--- src/rtl/fetch_sequencer.sv ---
// Instruction-fetch sequencer: owns the PC, runs the imem handshake, and issues one execute slot per instruction.
// Optional performance counters are enabled by defining FETCH_PERF_EN.
module fetch_sequencer #(
    parameter int                 ADDR_W   = 32,
    parameter logic [ADDR_W-1:0]  RESET_PC = '0
) (
    input  logic              i_clock,
    input  logic              i_reset,
    input  logic              i_start,
    input  logic              i_halt,
    input  logic              i_stall,
    input  logic              i_branch,
    input  logic              i_zero,
    input  logic [ADDR_W-1:0] i_branch_off,
    output logic              o_imem_req,
    output logic [ADDR_W-1:0] o_imem_addr,
    input  logic              i_imem_ready,
    input  logic [31:0]       i_imem_data,
    output logic [31:0]       o_ir,
    output logic              o_ir_valid,
    output logic              o_exec_slot,
`ifdef FETCH_PERF_EN
    output logic [31:0]       o_perf_fetch,
    output logic [31:0]       o_perf_taken,
`endif
    output logic [ADDR_W-1:0] o_pc
);

    typedef enum logic [1:0] {
        IDLE = 2'd0,
        REQ  = 2'd1,
        EXEC = 2'd2
    } state_t;

    state_t            r_state;
    state_t            w_state_next;
    logic [ADDR_W-1:0] r_pc;
    logic [31:0]       r_ir;
    logic              r_ir_valid;
    logic              w_load;
    logic              w_advance;
    logic              w_taken;
    logic [ADDR_W-1:0] w_pc_next;

    // Offset is a word count; the two bits shifted out of the top are dropped.
    assign w_taken   = i_branch & i_zero;
    assign w_pc_next = w_taken ? r_pc + ADDR_W'(4) + {i_branch_off[ADDR_W-3:0], 2'b00}
                               : r_pc + ADDR_W'(4);

    always_comb begin
        w_state_next = r_state;
        w_load       = 1'b0;
        w_advance    = 1'b0;
        o_imem_req   = 1'b0;
        o_exec_slot  = 1'b0;
        case (r_state)
            IDLE: begin
                if (i_start) w_state_next = REQ;
            end
            REQ: begin
                o_imem_req = 1'b1;
                if (i_imem_ready) begin
                    w_load       = 1'b1;
                    w_state_next = EXEC;
                end
            end
            EXEC: begin
                o_exec_slot = 1'b1;
                if (!i_stall) begin
                    w_advance    = 1'b1;
                    w_state_next = i_halt ? IDLE : REQ;
                end
            end
            default: w_state_next = IDLE;
        endcase
    end

    // NOTE: all state uses non-blocking assignments so every register samples pre-edge values.
    always_ff @(posedge i_clock) begin
        if (i_reset) begin
            r_state    <= IDLE;
            r_pc       <= RESET_PC;
            r_ir       <= '0;
            r_ir_valid <= 1'b0;
        end else begin
            r_state    <= w_state_next;
            r_ir_valid <= w_load;
            if (w_load)    r_ir <= i_imem_data;
            if (w_advance) r_pc <= w_pc_next;
        end
    end

`ifdef FETCH_PERF_EN
    logic [31:0] r_perf_fetch;
    logic [31:0] r_perf_taken;

    always_ff @(posedge i_clock) begin
        if (i_reset) begin
            r_perf_fetch <= '0;
            r_perf_taken <= '0;
        end else if (!i_stall) begin
            if (w_load)              r_perf_fetch <= r_perf_fetch + 32'd1;
            if (w_advance && w_taken) r_perf_taken <= r_perf_taken + 32'd1;
        end
    end

    assign o_perf_fetch = r_perf_fetch;
    assign o_perf_taken = r_perf_taken;
`endif

    // The request address is the PC itself, which cannot move outside EXEC.
    assign o_imem_addr = r_pc;
    assign o_pc        = r_pc;
    assign o_ir        = r_ir;
    assign o_ir_valid  = r_ir_valid;

endmodule

--- config.mk ---
export PLATFORM = ihp-sg13g2
export DESIGN_NAME = fetch_sequencer
export DESIGN_NICKNAME = d
export VERILOG_FILES = /design/src/rtl/fetch_sequencer.sv
export SDC_FILE = /design/constraint.sdc
export NUM_CORES = 1
export LEC_CHECK = 0
export ABC_AREA = 1
export ABC_CLOCK_PERIOD_IN_PS = 3700
export BUFFER_PORTS_ARGS = -buffer_cell sg13g2_buf_2
export CAP_MARGIN = 20
export CORE_MARGIN = 25
export CORE_UTILIZATION = 53
export CTS_BUF_LIST = sg13g2_buf_8 sg13g2_buf_16
export DETAILED_ROUTE_END_ITERATION = 8
export PLACE_DENSITY = 0.94
export REMOVE_ABC_BUFFERS = 1
export SYNTH_ARGS = -nofsm -noshare
export SYNTH_HDL_FRONTEND = slang
export SYNTH_SLANG_ARGS = --single-unit
export TNS_END_PERCENT = 10
--- constraint.sdc ---
create_clock -name i_clock -period 3.7 [get_ports i_clock]
set_input_delay 0.37 -clock i_clock [delete_from_list [all_inputs] [get_ports i_clock]]
set_output_delay 0.37 -clock i_clock [all_outputs]
set_load 0.005 [all_outputs]
After elaboration in Yosys (flattened, before gate mapping)
Cells that the tools add are included.
W data, S select, Z words.
{ "classes": {"addsub": 2, "multipliers": 0, "n_div": 0, "n_lt_le_gt_ge": 0, "n_eq_ne": 5, "shift": 0, "mux": 12, "bitwise": 1, "reduce_logical": 2} }
{ "ops": {"columns": ["op", "n"], "rows": [
  ["$add A32 B3 Y32 const B", 1],
  ["$add A32 B32 Y32", 1],
  ["$mux W32", 1],
  ["$mux W1", 7],
  ["$mux W2", 3],
  ["$ne A2 B2 Y1 const B", 3],
  ["$pmux W2 S3", 1],
  ["$reduce_and A3 Y1", 1],
  ["$eq A2 B1 Y1 const B", 1],
  ["$eq A2 B2 Y1 const B", 1],
  ["$logic_not A2 Y1", 1],
  ["$and A1 B1 Y1", 1]
]} }
{ "totals": {"regBits": 67, "latchBits": 0, "ramBits": 0, "romBits": 0, "input_bits": 72, "wordCells": 26, "mem_count": 0} }

Depth between registers and ports, before layout
{ "logic_depth": {"depth_word": 3, "depth_mapped": 39} }

Worst setup path before layout
Ideal clock, no wire load.
{ "synth_timing": {"path_type": "register to register", "start": "register r_pc[2], in the netlist o_imem_addr[2]", "end": "register r_pc[31], in the netlist o_imem_addr[31]", "setup_time_ns": 0.118, "t_arrival_ns": 2.872, "required_ns": 3.582, "path_slack_ns": 0.710, "path_stages_with_launch": 38, "path_buffers": 1, "cell_sequence": "dfrbpq_1 buf_8 nand3_1 nor2_2 nand3_1 nand3b_1 nor2_2 nand3_1 nor2b_2 nand2_2 nor2_2 nand2_2 nor2b_2 nand2_2 nor2b_2 nand2_2 nor2b_2 nand2_2 (+2 left out) inv_2 nor2_1 nand2b_2 nor2_2 nand2_2 nand2_2 nand3_1 nand3_1 nand2_2 nand2_2 nand2_2 nand2_1 nand2_2 nand3_1 nand2_1 nand2_2 nor2b_2 nor2b_2"} }
{ "synth_between": {"elab_chain_len": 3} }
{ "synth_lines": {"columns": ["element", "line_no", "rtl"], "rows": [
  ["start: declaration", "37", "logic [ADDR_W-1:0] r_pc;"],
  ["start signal: assignment", "89", "if (w_advance) r_pc <= w_pc_next;"],
  ["$add A32 B3 Y32 *", "47, 48", null],
  ["$add A32 B32 Y32", "47", "assign w_pc_next = w_taken ? r_pc + ADDR_W'(4) + {i_branch_off[ADDR_W-3:0], 2'b00}"],
  ["$mux W32 *", "47", null]
]} }
Every way passes the cells marked *; elsewhere a longest branch is shown, timed or not.
A chain may end at the register's enable or synchronous reset.

Final worst setup path
{ "layout_timing": {"start": "register r_pc[4], in the netlist o_imem_addr[4]", "end": "register r_pc[31], in the netlist o_imem_addr[31]"} }
Same word-level chain as after synthesis.

==> out/metrics.csv <==
stage;metric;value;unit
clocking;cts_hold_buffers;0;
timing;slew_violations;0;
place;hpwl;16.5;mm
worst_setup_path;crit_slowest_cell;dfrbpq_1;
worst_setup_path;crit_path_end;o_imem_addr[31];
pwr;power_leakage;353;nW
yosys;syn-cell-area;8570;um^2
pwr;power_density;186;nW/um^2
routing;routed_via_density;5.10;
grt;gr-total-overflow;0;
worst_setup_path;rr_startpoint;o_imem_addr[4];
timing;fmax;0.299;GHz
clocking;cts_buffers;17;
finish;layout.nets;996;
clocking;htreeDepth;4;
worst_setup_path;crit_type;flop to flop;
routing;route.metal4.wl;543;um
worst_setup_path;crit_fanout;5;
yosys;synth_area_per_cell;12.3;um^2
worst_setup_path;worstPathRequired;3.88;ns
finish;stdcell_count;937;
finish;most-common-layout-cells;164 x buf_2, 108 x inv_1, 102 x nand2_1;
worst_setup_path;crit_family;simple AND/OR/NAND/NOR gates;
yosys;ys_seq_elements;65;
routing;wirelength;19.6;mm
routing;route.metal3.wl;7.20;mm
floorplan;io_pins;171;
routing;vias;4782;
timing;setup_viol;0;
timing;finalCriticalPeriod;3.35;ns
floorplan;die_height;177;um
timing;drv_fanout;1;
yosys;synth_cells;694;
floorplan;num_tap_cells;0;
timing;tightestPinTransition;0.290;ns
finish;area_delta_synth_final;31.0;%
routing;wl_metal2;11.8;mm
worst_setup_path;ff2ff_setup_slack;0.35;ns
routing;ant_nets;0;
run;max_cap_violations;0;
finish;final_area;11200;um^2
clocking;cts_tree;built;
pwr;peakVddDrop;4.71;mV
finish;fill_cells;788;
run_status;violations;max-fanout violations;
clocking;clk_path_buf_depth;2;
min_path;hold_class;input port to flop;
pwr;p_total;2.09;mW
finish;num_antenna_cells;0;
worst_setup_path;cp-end-kind;flop;
finish;multi_input_area;4390;um^2
floorplan;initial_core_util;0.544;
grt;track_usage;0.0829;
worst_setup_path;startpoint;o_imem_addr[4];
grt;grt_pass1_vias;4715;
worst_setup_path;reg2regPathDepth;36;
floorplan;placementRows;33;
worst_setup_path;critical_path_arrival;3.53;ns
routing;wl_per_cell;20.9;um
floorplan;die-area;31400;um^2
worst_setup_path;critPathBufInv;1;
finish;layout_commonest_cell;buf_2;
timing;max-slew-margin-rel;0.884;
clocking;path_clk_slew;0.03;ns
timing;final_hold_viol_count;0;
place;place_area;10400;um^2
clocking;clk_latency;0.29;ns
place;dp_cells;901;
grt;grt_pass1_wl;29.7;mm
floorplan;die_w;177;um
timing;fin_skew;0.0122;ns
timing;min_period_over_period;0.904;
worst_setup_path;worst_path_most_repeated_cell;nand2_2;
finish;drive_gt1_frac;0.236;
place;portBuffers;164;
routing;dr.pass1.iters;4;
worst_setup_path;r2r-end;o_imem_addr[31];
grt;grt_max_degree;17;
routing;drc_errors;0;
floorplan;core;15700;um^2
finish;final-seq-area;3190;um^2
yosys;ys_warn_count;1;
worst_setup_path;slowest_delay;0.22;ns
worst_setup_path;start_kind;flop;
place;place_congestion;0.546;
run_status;status;finished, violations left;
clocking;cts-root-buf;buf_8;
yosys;synth_cell_types;29;
yosys;synth-seq-area-share;0.372;
grt;antenna_found_initial;0;
clocking;cts_sinks;65;
worst_setup_path;cp.depth;36;
routing;first_iter_violations;257;
timing repair:
action	in CTS	in global routing
setup endpoints to repair	0	3
gates resized for setup	0	1
setup buffers	0	4
kinds of logic (layout without fill, tap and decap cells):
kind of cell              Yosys count  after routing  share of synthesized area
other                               2             69                    0.00169
AOI/OAI and AO/OA                 174            174                      0.186
buffers and inverters             156            332                      0.114
xor gates and xnor gates           49             49                     0.0830
and+or+nand+nor                   248            248                      0.243
DFF                                65             65                      0.372
Yosys cell counts:
cell type / instances / area, um^2
buf_8: 1 / 23.6
and2_1: 1 / 9.07
tielo: 1 / 7.26
xnor2_1: 33 / 479
nand2b_1: 24 / 218
inv_2: 3 / 21.8
nor2_2: 9 / 98.0
dfrbpq_1: 65 / 3180
a22oi_1: 2 / 21.7
nand2b_2: 2 / 29.0
o21ai_1: 69 / 626
inv_1: 93 / 506
tiehi: 1 / 7.26
xor2_1: 16 / 232
nand2_2: 15 / 163
nand3_1: 18 / 163
nor3_1: 2 / 18.1
nand3b_1: 1 / 12.7
a21o_1: 1 / 12.7
nor2b_2: 7 / 88.9
nor3_2: 2 / 32.7
nand4_1: 2 / 21.8
nor2b_1: 13 / 118
and3_1: 1 / 12.7
nor2_1: 49 / 356
a21oi_1: 100 / 907
a221oi_1: 2 / 29.0
buf_1: 59 / 428
nand2_1: 102 / 740
registers in the layout, indices dropped and copies added (netlist names):
signal,cells
o_imem_addr,30
o_ir,32
o_ir_valid,1
r_state,2
per-stage QoR:
step | utilization | TNS, ns | setup slack, ns | hold slack (ns)
finish | 0.713 | 0 | 0.353 | 0.272
global route | 0.713 | -0.00213 | -0.00213 | 0.253
CTS | 0.710 | 0 | 0.244 | 0.267
detailed placement | 0.657 | 0 | 0.267 | 0.278
global placement | 0.657 | 0 | 0.391 | 0.274
floorplan | - | 0 | 0.702 | 0.275
area by class of cell:
class | count | area share
clock buffers | 17 | 0.0668
clock inverters | 15 | 0.00728
inverters | 96 | 0.0471
multi-input cells | 471 | 0.391
flip-flops and latches | 65 | 0.284
tie cells | 69 | 0.0446
repair buffers | 204 | 0.159
worst min path at each step:
stage	depth (start not counted)	start	slack, ns	endpoint
2_1_floorplan	2	o_ir[0]	0.27	o_ir[0]
3_3_place_gp	2	o_ir[23]	0.27	o_ir[23]
3_5_place_dp	2	o_ir[0]	0.28	o_ir[0]
4_1_cts	3	i_imem_data[19]	0.27	o_ir[19]
5_1_grt	3	i_imem_data[31]	0.25	o_ir[31]
6_report	2	i_reset	0.27	o_imem_addr[22]
routing by layer:
layer / part of all wire / GRT usage / up-vias
Metal5: 0 / 0 / -
Metal2: 0.60 / 0.232 / 2066
Metal4: 0.028 / 0.00115 / 0
Metal3: 0.37 / 0.113 / 96
Metal1: - / - / 2620
power by group:
| group | total (mW) | switching (mW) | internal [mW] |
|---|---|---|---|
| clock network | 0.922 | 0.265 | 0.658 |
| logic | 0.165 | 0.0938 | 0.0708 |
| registers | 1.00 | 0.0112 | 0.988 |
| total | 2.09 | 0.370 | 1.72 |
No activity file was read; power rests on OpenSTA's default activity.
